File: src/rtl/pwm_bank_pkg.sv
// Shared types and constants for the PWM bank: compare modes, parameter
// defaults and limits, and the counter bit-reverse used by dithered channels.
package pwm_bank_pkg;

   typedef enum logic {
      LINEAR = 1'b0,
      BITREV = 1'b1
   } cmp_mode_e;

   localparam int NCH_DEFAULT   = 4;
   localparam int NCH_MIN       = 1;
   localparam int NCH_MAX       = 8;
   localparam int WIDTH_DEFAULT = 6;
   localparam int WIDTH_MIN     = 4;
   localparam int WIDTH_MAX     = 10;

   // Reverses the low 'width' bits of value (bit k -> bit width-1-k); the
   // upper WIDTH_MAX-width bits of the result are zero.
   function automatic logic [WIDTH_MAX-1:0] bit_reverse(
      input logic [WIDTH_MAX-1:0] value,
      input int unsigned          width
   );
      logic [WIDTH_MAX-1:0] full;
      for (int k = 0; k < WIDTH_MAX; k++) begin
         full[k] = value[WIDTH_MAX-1-k];
      end
      return full >> (WIDTH_MAX - width);
   endfunction

endpackage

File: src/rtl/pwm_chan.sv
// One PWM channel: shadow and active duty/mode, pending flag, and the
// registered compare against the shared counter.
module pwm_chan
   import pwm_bank_pkg::*;
#(
   parameter int WIDTH = WIDTH_DEFAULT
) (
   input  logic             i_clk,
   input  logic             i_rst_n,
   input  logic             i_ce,
   input  logic             i_wrap_step,
   input  logic [WIDTH-1:0] i_cnt,
   input  logic             i_we,
   input  logic [WIDTH-1:0] i_wdata,
   input  logic             i_wmode,
   input  logic             i_wimm,
   output logic             o_pwm,
   output logic             o_pend
);

   logic [WIDTH-1:0]     r_duty_sh;
   logic [WIDTH-1:0]     r_duty_act;
   cmp_mode_e            r_mode_sh;
   cmp_mode_e            r_mode_act;
   logic                 r_pend;
   logic                 r_pwm;

   logic [WIDTH_MAX-1:0] w_cnt_ext;
   logic [WIDTH_MAX-1:0] w_cnt_rev;
   logic [WIDTH_MAX-1:0] w_cmp;
   logic [WIDTH_MAX-1:0] w_duty_ext;

   // Compare in the WIDTH_MAX domain; the upper bits of both operands are zero.
   assign w_cnt_ext  = WIDTH_MAX'(i_cnt);
   assign w_cnt_rev  = bit_reverse(w_cnt_ext, WIDTH);
   assign w_duty_ext = WIDTH_MAX'(r_duty_act);
   assign w_cmp      = (r_mode_act == BITREV) ? w_cnt_rev : w_cnt_ext;

   always_ff @(posedge i_clk) begin
      if (!i_rst_n) begin
         r_duty_sh  <= '0;
         r_duty_act <= '0;
         r_mode_sh  <= LINEAR;
         r_mode_act <= LINEAR;
         r_pend     <= 1'b0;
         r_pwm      <= 1'b0;
      end else begin
         if (i_ce) begin
            r_pwm <= (w_cmp < w_duty_ext);
         end
         // A write on the wrap edge owns the channel: an immediate write wins
         // over the transfer, a deferred one waits for the following wrap.
         if (i_we) begin
            r_duty_sh <= i_wdata;
            r_mode_sh <= cmp_mode_e'(i_wmode);
            if (i_wimm) begin
               r_duty_act <= i_wdata;
               r_mode_act <= cmp_mode_e'(i_wmode);
               r_pend     <= 1'b0;
            end else begin
               r_pend     <= 1'b1;
            end
         end else if (i_wrap_step && r_pend) begin
            r_duty_act <= r_duty_sh;
            r_mode_act <= r_mode_sh;
            r_pend     <= 1'b0;
         end
      end
   end

   assign o_pwm  = r_pwm;
   assign o_pend = r_pend;

endmodule

File: src/rtl/pwm_bank.sv
// Bank of NCH PWM channels sharing one free-running counter, with a wrap
// pulse and per-channel write decode into shadow or active duty registers.
module pwm_bank
   import pwm_bank_pkg::*;
#(
   parameter  int NCH   = NCH_DEFAULT,
   parameter  int WIDTH = WIDTH_DEFAULT,
   localparam int CHW   = (NCH > 1) ? $clog2(NCH) : 1
) (
   input  logic             CLK,
   input  logic             nRESET,
   input  logic             CE,
   input  logic             WE,
   input  logic [CHW-1:0]   WSEL,
   input  logic [WIDTH-1:0] WDATA,
   input  logic             WMODE,
   input  logic             WIMM,
   output logic [NCH-1:0]   PWM,
   output logic [NCH-1:0]   PEND,
   output logic             WRAP
);

   if (NCH < NCH_MIN || NCH > NCH_MAX) begin : g_bad_nch
      $error("pwm_bank: NCH out of range");
   end
   if (WIDTH < WIDTH_MIN || WIDTH > WIDTH_MAX) begin : g_bad_width
      $error("pwm_bank: WIDTH out of range");
   end

   localparam logic [WIDTH-1:0] CNT_MAX = '1;

   logic [WIDTH-1:0] r_cnt;
   logic             r_wrap;
   logic             w_wrap_step;
   logic             w_sel_valid;
   logic [NCH-1:0]   w_we_ch;
   logic [NCH-1:0]   w_pwm;
   logic [NCH-1:0]   w_pend;

   // The step that ends a period: counter at its top value while enabled.
   assign w_wrap_step = CE && (r_cnt == CNT_MAX);

   always_ff @(posedge CLK) begin
      if (!nRESET) begin
         r_cnt  <= '0;
         r_wrap <= 1'b0;
      end else begin
         r_wrap <= w_wrap_step;
         if (CE) begin
            r_cnt <= r_cnt + 1'b1;
         end
      end
   end

   // WE is a single-cycle strobe with no backpressure: every WE edge is
   // accepted; a select beyond the last channel is dropped silently.
   assign w_sel_valid = (int'(WSEL) < NCH);

   always_comb begin
      w_we_ch = '0;
      for (int i = 0; i < NCH; i++) begin
         if (WE && w_sel_valid && (int'(WSEL) == i)) begin
            w_we_ch[i] = 1'b1;
         end
      end
   end

   for (genvar g = 0; g < NCH; g++) begin : g_chan
      pwm_chan #(
         .WIDTH (WIDTH)
      ) u_chan (
         .i_clk       (CLK),
         .i_rst_n     (nRESET),
         .i_ce        (CE),
         .i_wrap_step (w_wrap_step),
         .i_cnt       (r_cnt),
         .i_we        (w_we_ch[g]),
         .i_wdata     (WDATA),
         .i_wmode     (WMODE),
         .i_wimm      (WIMM),
         .o_pwm       (w_pwm[g]),
         .o_pend      (w_pend[g])
      );
   end

   assign PWM  = w_pwm;
   assign PEND = w_pend;
   assign WRAP = r_wrap;

endmodule
File: config.mk
export PLATFORM = ihp-sg13g2
export DESIGN_NAME = pwm_bank
export DESIGN_NICKNAME = d
export VERILOG_FILES = /design/src/rtl/pwm_bank_pkg.sv /design/src/rtl/pwm_chan.sv /design/src/rtl/pwm_bank.sv
export SDC_FILE = /design/constraint.sdc
export NUM_CORES = 1
export LEC_CHECK = 0
export CORE_ASPECT_RATIO = 1.5
export CORE_MARGIN = 30
export CORE_UTILIZATION = 60
export DETAILED_ROUTE_END_ITERATION = 8
export DONT_BUFFER_PORTS = 1
export PLACE_DENSITY = 0.79
export SETUP_SLACK_MARGIN = 0.02
export SYNTH_ARGS = -nofsm -noshare
export SYNTH_HDL_FRONTEND = slang
export SYNTH_HIERARCHICAL = 1
export SYNTH_SLANG_ARGS = --single-unit
File: constraint.sdc
create_clock -name CLK -period 2.3 [get_ports CLK]
set_input_delay 0.69 -clock CLK [delete_from_list [all_inputs] [get_ports CLK]]
set_output_delay 0.69 -clock CLK [all_outputs]
set_load 0.01 [all_outputs]
# == Word-level counts from Yosys, hierarchy flattened ==
# Cells that the tools add are included.
# word_totals
elab_cells,92
register_bits,71
out_inout_bits,9
input_bits,14
# op_classes
n_reduce_logical,18
mux,35
eq_ne,8
add_sub_neg,1
n_lt_le_gt_ge,4
# op_table
op,n
6-bit two-way mux,13
10-bit by 6-bit < comparator with 1-bit output,4
1-bit two-way mux,22
1-bit logical AND,9
2-bit inequality test (second input constant),4
2-bit AND reduction,4
2-bit nonzero test,4
6-bit by 1-bit adder with 6-bit output (second input constant),1
6-bit == test (second input constant),1
2-bit == test (second input constant),2
2-bit by 1-bit == test with 1-bit output (second input constant),1
2-bit zero test,1

# == Longest topological paths before layout ==
# Gate-level depths: netlist (run 1).
# depth
ltp_word,5
depth_mapped,8
depth_no_buf,6

# == By module ==
# The synthesis (run 1) kept the hierarchy.
# by_module_without_submodules
mod,cells_each,seq_area_each_um2,area_per_inst_um2,instances
pwm_chan,87,783.8,1561.9,4
pwm_bank,36,342.9,644.1,1

# == Worst setup path after synthesis (run 1) ==
# Ideal clock, no wire load.
# synth_path
kind,input to register
start,input port CE
end,register g_chan[0].u_chan.r_duty_act[2]
t_arrival_ps,1435
t_required_ps,2174
path_stages,7
path_slack_ps,739
n_path_buf,1
cell_sequence,and4_2 -> and3_2 -> and2_1 -> a22oi_1 -> buf_2 -> nand2_2 -> a22oi_1
# synth_via
elab_chain_len,4
# synth_rtl
item,line_no,rtl
"start, declared",pwm_bank.sv:12,"input logic CE,"
1-bit logical AND,pwm_bank.sv:41,assign w_wrap_step = CE && (r_cnt == CNT_MAX);
net w_wrap_step,pwm_bank.sv:34,logic w_wrap_step;
1-bit logical AND,pwm_chan.sv:63,end else if (i_wrap_step && r_pend) begin
2-bit nonzero test (no source line),-,
2-bit AND reduction (no source line),-,
"end signal, assigned",pwm_chan.sv:57,r_duty_act <= i_wdata;
"end signal, assigned",pwm_chan.sv:64,r_duty_act <= r_duty_sh;
"end, declared",pwm_chan.sv:22,logic [WIDTH-1:0] r_duty_act;
# The timed path passes the listed nets, and every way through them passes these cells.
# A chain may end at the register's enable or synchronous reset.

# == Worst setup path after layout (run 1) ==
# layout_path
start,input port CE
end,register g_chan[3].u_chan.r_mode_act
# layout_via
elab_chain_len,4
# layout_rtl
item,line_no,rtl
1-bit logical AND,pwm_bank.sv:41,
net w_wrap_step,pwm_bank.sv:34,
1-bit logical AND,pwm_chan.sv:63,
2-bit nonzero test (no source line),-,
2-bit AND reduction (no source line),-,
"end signal, assigned",pwm_chan.sv:58,r_mode_act <= cmp_mode_e'(i_wmode);
"end signal, assigned",pwm_chan.sv:65,r_mode_act <= r_mode_sh;
"end, declared",pwm_chan.sv:24,cmp_mode_e r_mode_act;
# The timed path passes the listed nets, and every way through them passes these cells.

==> flow_summary.ini, run 1 <==
[detailed_routing]
first_pass_iters = 4
vias = 2772
routed_wl_um = 11000
vias_per_cell = 5.78
drt_iter0_drc = 159
detail_route.wl_per_cell_um = 23.0
drtAntennaViolNets = 0
drc = 0

[cts]
cts_hold_buf = 0
cts_tree = built
cts-root-buf = buf_4
cts-htree-levels = 4
cts-resized-gates = 0
insertion_delay_ns = 0.33
clock_path_buffers = 2
cts_setup_buffers = 0
cts_buffers = 17
clk_pin_slew_ns = 0.03
numClockSinks = 71

[run_status]
violations = max-fanout violations
status = finished with violations

[timing]
tns_ns = 0
relSlewSlack = 0.855
drv_fanout = 1
min_period_ns = 1.50
maxSlewViolCount = 0
hold_viol_final = 0
skew_ns = 0.00809
setup_viol_count_final = 0
clock.fmax_mhz = 668
post-route-period-util = 0.651
rsz0062_at_grt = no
tightestPinTransition_ns = 0.364

[floorplan]
dieArea_sq_mm = 0.0282
die_w_um = 148
start_util = 0.617
rows = 34
nWellTaps = 0
io_pins = 23
core_sq_mm = 0.0112
chipHeight_um = 191

[finish]
layoutNonFillerInstCount = 480
fillCellCount = 540
drive_gt1_frac = 0.0813
area_delta_synth_final_pct = 10.1
antenna_cells = 0
finish.net_count = 487
final_cell_mix = dfrbpq_1, tiehi, inv_1

[synth]
synthDistinctLibCells = 31
synth_cells = 384
syn_area_sq_mm = 0.00689
yosys_most_used_dff = dfrbpq_1
ys_seq_area_frac = 0.505
synth_seq_cells = 71
ys_warn_count = 7
syn_avg_cell_area_sq_um = 18.0

[critical_path]
critPathSlowestCell = a22oi_1
cp-start-kind = input pin
cp_common_cell = a22oi_1
slowest_delay_ns = 0.24
path_buf_inv = 0
path_cells = and4_2, and3_2, and2_1, a22oi_1, nand2_2, a22oi_1
crit_required_ns = 2.49
crit_arrival_ns = 1.69
cp-end-kind = register
worstSetupPathType = input pin to register
crit_path_max_fanout = 16
cpLargestDelayFamily = simple AND/OR/NAND/NOR gates

[global_route]
grt_overflow_total = 0
grt_pass1_wl_um = 17300
grt_usage = 0.0550
grt_max_degree = 46
antenna_found_initial = 0
grt_pass1_vias = 2647

[power_and_ir_drop]
powerDensity_mw_per_mm2 = 365
p_leak_nw = 258
max-vdd-ir-drop_mv = 2.28

[place]
place_congestion = 0.500
hpwl_um = 8580
portBuffers = 0
dpl.cell_count = 454

[job]
drv_cap = 0

[min_path]
hold_class = register to register
-- per-layer routing --
metal / vias to the layer above / GRT usage / wire length [um]
Metal5: - / 0 / 0
Metal3: 67 / 0.0855 / 4730
Metal1: 1473 / - / -
Metal4: 0 / 0 / 285
Metal2: 1232 / 0.140 / 6030
-- state kept, by name, summed over array words and instances, names as in the netlist --
signal,count
g_chan.u_chan/r_mode_act,4
g_chan.u_chan/r_mode_sh,4
g_chan.u_chan/r_duty_act,24
r_cnt,6
g_chan.u_chan/o_pend,4
g_chan.u_chan/r_duty_sh,24
g_chan.u_chan/o_pwm,4
WRAP,1
-- logic make-up after synthesis --
| kind of cell | synth area share |
|---|---|
| compound gates | 0.117 |
| mux | 0.122 |
| xor+xnor | 0.00842 |
| buf+inv | 0.0987 |
| simple gates | 0.144 |
| other cells | 0.00527 |
| flops | 0.505 |
-- cell type report --
class	instances	area [sq um]	share of cell area
timing repair buffer	20	145	0.0191
sequential	71	3480	0.458
tie	71	515	0.0679
clock inverter	9	49.0	0.00646
inverter	57	310	0.0409
clock buffer	17	392	0.0516
multi-input combinational	235	2700	0.356
-- worst min-delay path: cells and delay by family (launching register included) --
family / cells / cell delay [ns]
AOI/OAI and AO/OA: 1 / 0.06
DFF: 1 / 0.18
buffers and inverters: 1 / 0.04
-- worst paths after layout --
| path | startpoint | endpoint | slack (ns) | cells after the start |
|---|---|---|---|---|
| min | g_chan[3].u_chan/r_duty_act[4] | g_chan[3].u_chan/r_duty_act[4] | 0.32 | 2 |
| min reg2reg | g_chan[3].u_chan/r_duty_act[4] | g_chan[3].u_chan/r_duty_act[4] | 0.32 | 2 |
| max reg2reg | r_cnt[1] | g_chan[3].u_chan/r_mode_act | 0.80 | 6 |
| max | CE | g_chan[3].u_chan/r_mode_act | 0.80 | 6 |
-- power by group --
part / switching, mW / total (mW) / internal, mW
logic: 0.0807 / 0.147 / 0.0663
registers: 0.0181 / 1.75 / 1.73
clock network: 0.338 / 0.873 / 0.535
-- through the flow --
step,hold WS [ns],worst slack (ns),instance area [sq um],utilization,power [mW]
floorplan,0.285,0.739,7370,-,1.90
global placement,0.305,0.527,7150,0.640,1.90
detailed placement,0.310,0.478,7150,0.640,1.91
CTS,0.319,0.824,7590,0.680,2.79
global route,0.346,0.708,7590,0.680,2.85
finish,0.323,0.802,7590,0.680,2.77
-- synth_stat cells, drive strengths merged, types with 5 or more instances --
cell type	count	area (sq um)
mux2	45	838
dfrbpq	71	3480
tiehi	5	36.3
o21ai	12	109
inv	57	310
a21oi	9	81.6
and2	19	172
nor3	8	102
a221oi	12	174
nand2b	5	45.4
a22oi	36	391
nand2	39	298
buf	16	370
nor2b	11	99.8
nor2	17	123
(Power assumes the default switching activity.)
==> run 2, diff against run 1 <==
- ABC_AREA: unset -> 1
- CORE_UTILIZATION: 60 -> 56
- PLACE_DENSITY: 0.79 -> 0.78
- clock period: 2.3 -> 1.32 ns (I/O delays scaled with it)
==> flow_summary.ini, run 2 <==
[run_status]
status = finished with violations
violations = max-fanout violations

[finish]
drive_gt1_frac = 0.108
layoutNonFillerInstCount = 545
final_cell_mix = nand2_1, inv_1, dfrbpq_1, tiehi, nor2_1
area_delta_synth_final_pct = 13.3
top_regs = g_chan.u_chan/r_duty_act: 24 flops, g_chan.u_chan/r_duty_sh: 24 flops, r_cnt: 6 flops
final_common_cell = nand2_1
antenna_cells = 0
finish.net_count = 552

[floorplan]
core_sq_mm = 0.0118
chipHeight_um = 195
rows = 35
io_pins = 23
dieArea_sq_mm = 0.0292
start_util = 0.576
nWellTaps = 0
die_w_um = 150

[synth]
synth_top_cell_by_area = dfrbpq_1
synth_cells = 434
synth_seq_cells = 71
syn_area_sq_mm = 0.00680
synth_xor_area_frac = 0
synthSimpleGateAreaFrac = 0.216
syn_avg_cell_area_sq_um = 15.7
yosys_most_used_dff = dfrbpq_1
synthDistinctLibCells = 23
synthMuxAreaShare = 0.0576
synth.most_common_cell = nand2_1
synth_comb_area_leader = simple AND/OR/NAND/NOR gates
ys_warn_count = 7
synth.area.top_cells = dfrbpq_1, nand2_1, inv_1
synthTopCellsByCount = nand2_1, dfrbpq_1, inv_1
ys_seq_area_frac = 0.512
synth_top_area_share = 0.512
synth-compound-area-share = 0.0986

[timing]
setup_viol_count_final = 0
clock.fmax_mhz = 861
tightestPinTransition_ns = 0.197
hold_viol_final = 0
rsz0062_at_grt = no
post-route-period-util = 0.880
drv_fanout = 1
min_period_ns = 1.16
skew_ns = 0.00611
holdWs_ns = 0.165
maxSlewViolCount = 0
relSlewSlack = 0.921

[critical_path]
slowest_delay_ns = 0.20
crit_end = g_chan[2].u_chan/r_duty_act[2]
cpLargestDelayFamily = compound AO/OA/AOI/OAI gates
critPathSlowestCell = dfrbpq_1
crit_required_ns = 1.51
cp-start-kind = register
r2r_end = g_chan[2].u_chan/r_duty_act[2]
path_cells = nand2_1, inv_1, nand4_1, inv_2, a21o_1, o21ai_1, buf_2, a22oi_1
r2r-start = r_cnt[3]
crit_arrival_ns = 1.35
cp.depth = 8
worstSetupPathType = register to register
ff2ff_path_depth = 8
crit_start = r_cnt[3]
cp-end-kind = register
path_buf_inv = 3
crit_path_max_fanout = 4
reg2reg_slack_ns = 0.16

[place]
hpwl_um = 8820
place_congestion = 0.499
portBuffers = 0
dpl.cell_count = 519

[detailed_routing]
vias_per_cell = 5.45
first_pass_iters = 4
routed_wl_um = 11400
drc = 0
detail_route.wl_per_cell_um = 20.9
drtAntennaViolNets = 0
vias = 2971
drt_iter0_drc = 150

[global_route]
grt_overflow_total = 0
grt_pass1_vias = 2867
busiest_layer = Metal2
grt_max_degree = 33
grt_util_metal2 = 0.149
use_metal3 = 0.0824
use_metal4 = 0
antenna_found_initial = 0
grt_pass1_wl_um = 18300
grt_usage = 0.0564

[cts]
cts-root-buf = buf_4
numClockSinks = 71
cts_hold_buf = 0
cts-htree-levels = 4
cts_tree = built
cts_buffers = 17
clk_pin_slew_ns = 0.03
clock_path_buffers = 2
cts_setup_buffers = 0
insertion_delay_ns = 0.33

[power_and_ir_drop]
p_leak_nw = 291
powerDensity_mw_per_mm2 = 637
max-vdd-ir-drop_mv = 6.55
total_power_mw = 4.91

[min_path]
whs_path_depth = 2
hold_class = input pin to register

[job]
drv_cap = 0
## run 2: worst min-delay path by stage
stage	to	startpoint
3_3_place_gp	g_chan[1].u_chan/r_duty_act[0]	g_chan[1].u_chan/r_duty_act[0]
4_1_cts	g_chan[0].u_chan/o_pwm	nRESET
3_5_place_dp	g_chan[0].u_chan/r_duty_act[0]	g_chan[0].u_chan/r_duty_act[0]
5_1_grt	g_chan[2].u_chan/o_pwm	nRESET
6_report	g_chan[2].u_chan/o_pwm	nRESET
2_1_floorplan	g_chan[0].u_chan/r_duty_act[0]	g_chan[0].u_chan/r_duty_act[0]
## run 2: worst register-to-register path: stages, from the launching register on
cell      delay (ns)
dfrbpq_1        0.20
nand2_1         0.06
inv_1           0.06
nand4_1         0.16
inv_2           0.09
a21o_1          0.13
o21ai_1         0.10
buf_2           0.12
a22oi_1         0.10
## run 2: area by class of cell
| type | count | area [sq um] |
|---|---|---|
| Clock buffer | 17 | 392 |
| Clock inverter | 9 | 49.0 |
| Fill cell | 610 | 4110 |
| Inverter | 77 | 479 |
| Multi-Input combinational cell | 273 | 2530 |
| Sequential cell | 71 | 3480 |
| Tie cell | 71 | 515 |
| Timing Repair Buffer | 27 | 258 |
## run 2: per-stage QoR
step           utilization  setup slack [ns]  TNS, ns  instance area, sq um
6_report             0.652             0.158        0                  7700
5_1_grt              0.652            0.0373        0                  7700
4_1_cts              0.652             0.116        0                  7700
3_5_place_dp         0.615           -0.0110  -0.0398                  7260
3_3_place_gp         0.615           -0.0242   -0.302                  7260
2_1_floorplan            -           -0.0294   -0.666                  7280
## run 2: kinds of logic after synthesis
kind of cell | after synthesis
other | 5
multiplexers | 20
AND/OR/NAND/NOR | 187
flip-flops | 71
buffers and inverters | 85
AO/OA/AOI/OAI | 66
## run 2: metal layers
metal,part of all wire,up-vias,wire [um]
Metal1,-,1581,-
Metal2,0.55,1305,6230
Metal3,0.40,85,4570
Metal4,0.053,0,604
Metal5,0,-,0
## run 2: repair_timing
action | CTS | global route
gates resized for setup | 0 | 1
hold endpoints to repair | 0 | 0
setup endpoints to repair | 0 | 3
## run 2: power breakdown
part	switching (mW)	total (mW)	internal, mW
logic	0.178	0.302	0.123
clock network	0.592	1.52	0.932
registers	0.0416	3.09	3.04
total	0.812	4.91	4.10
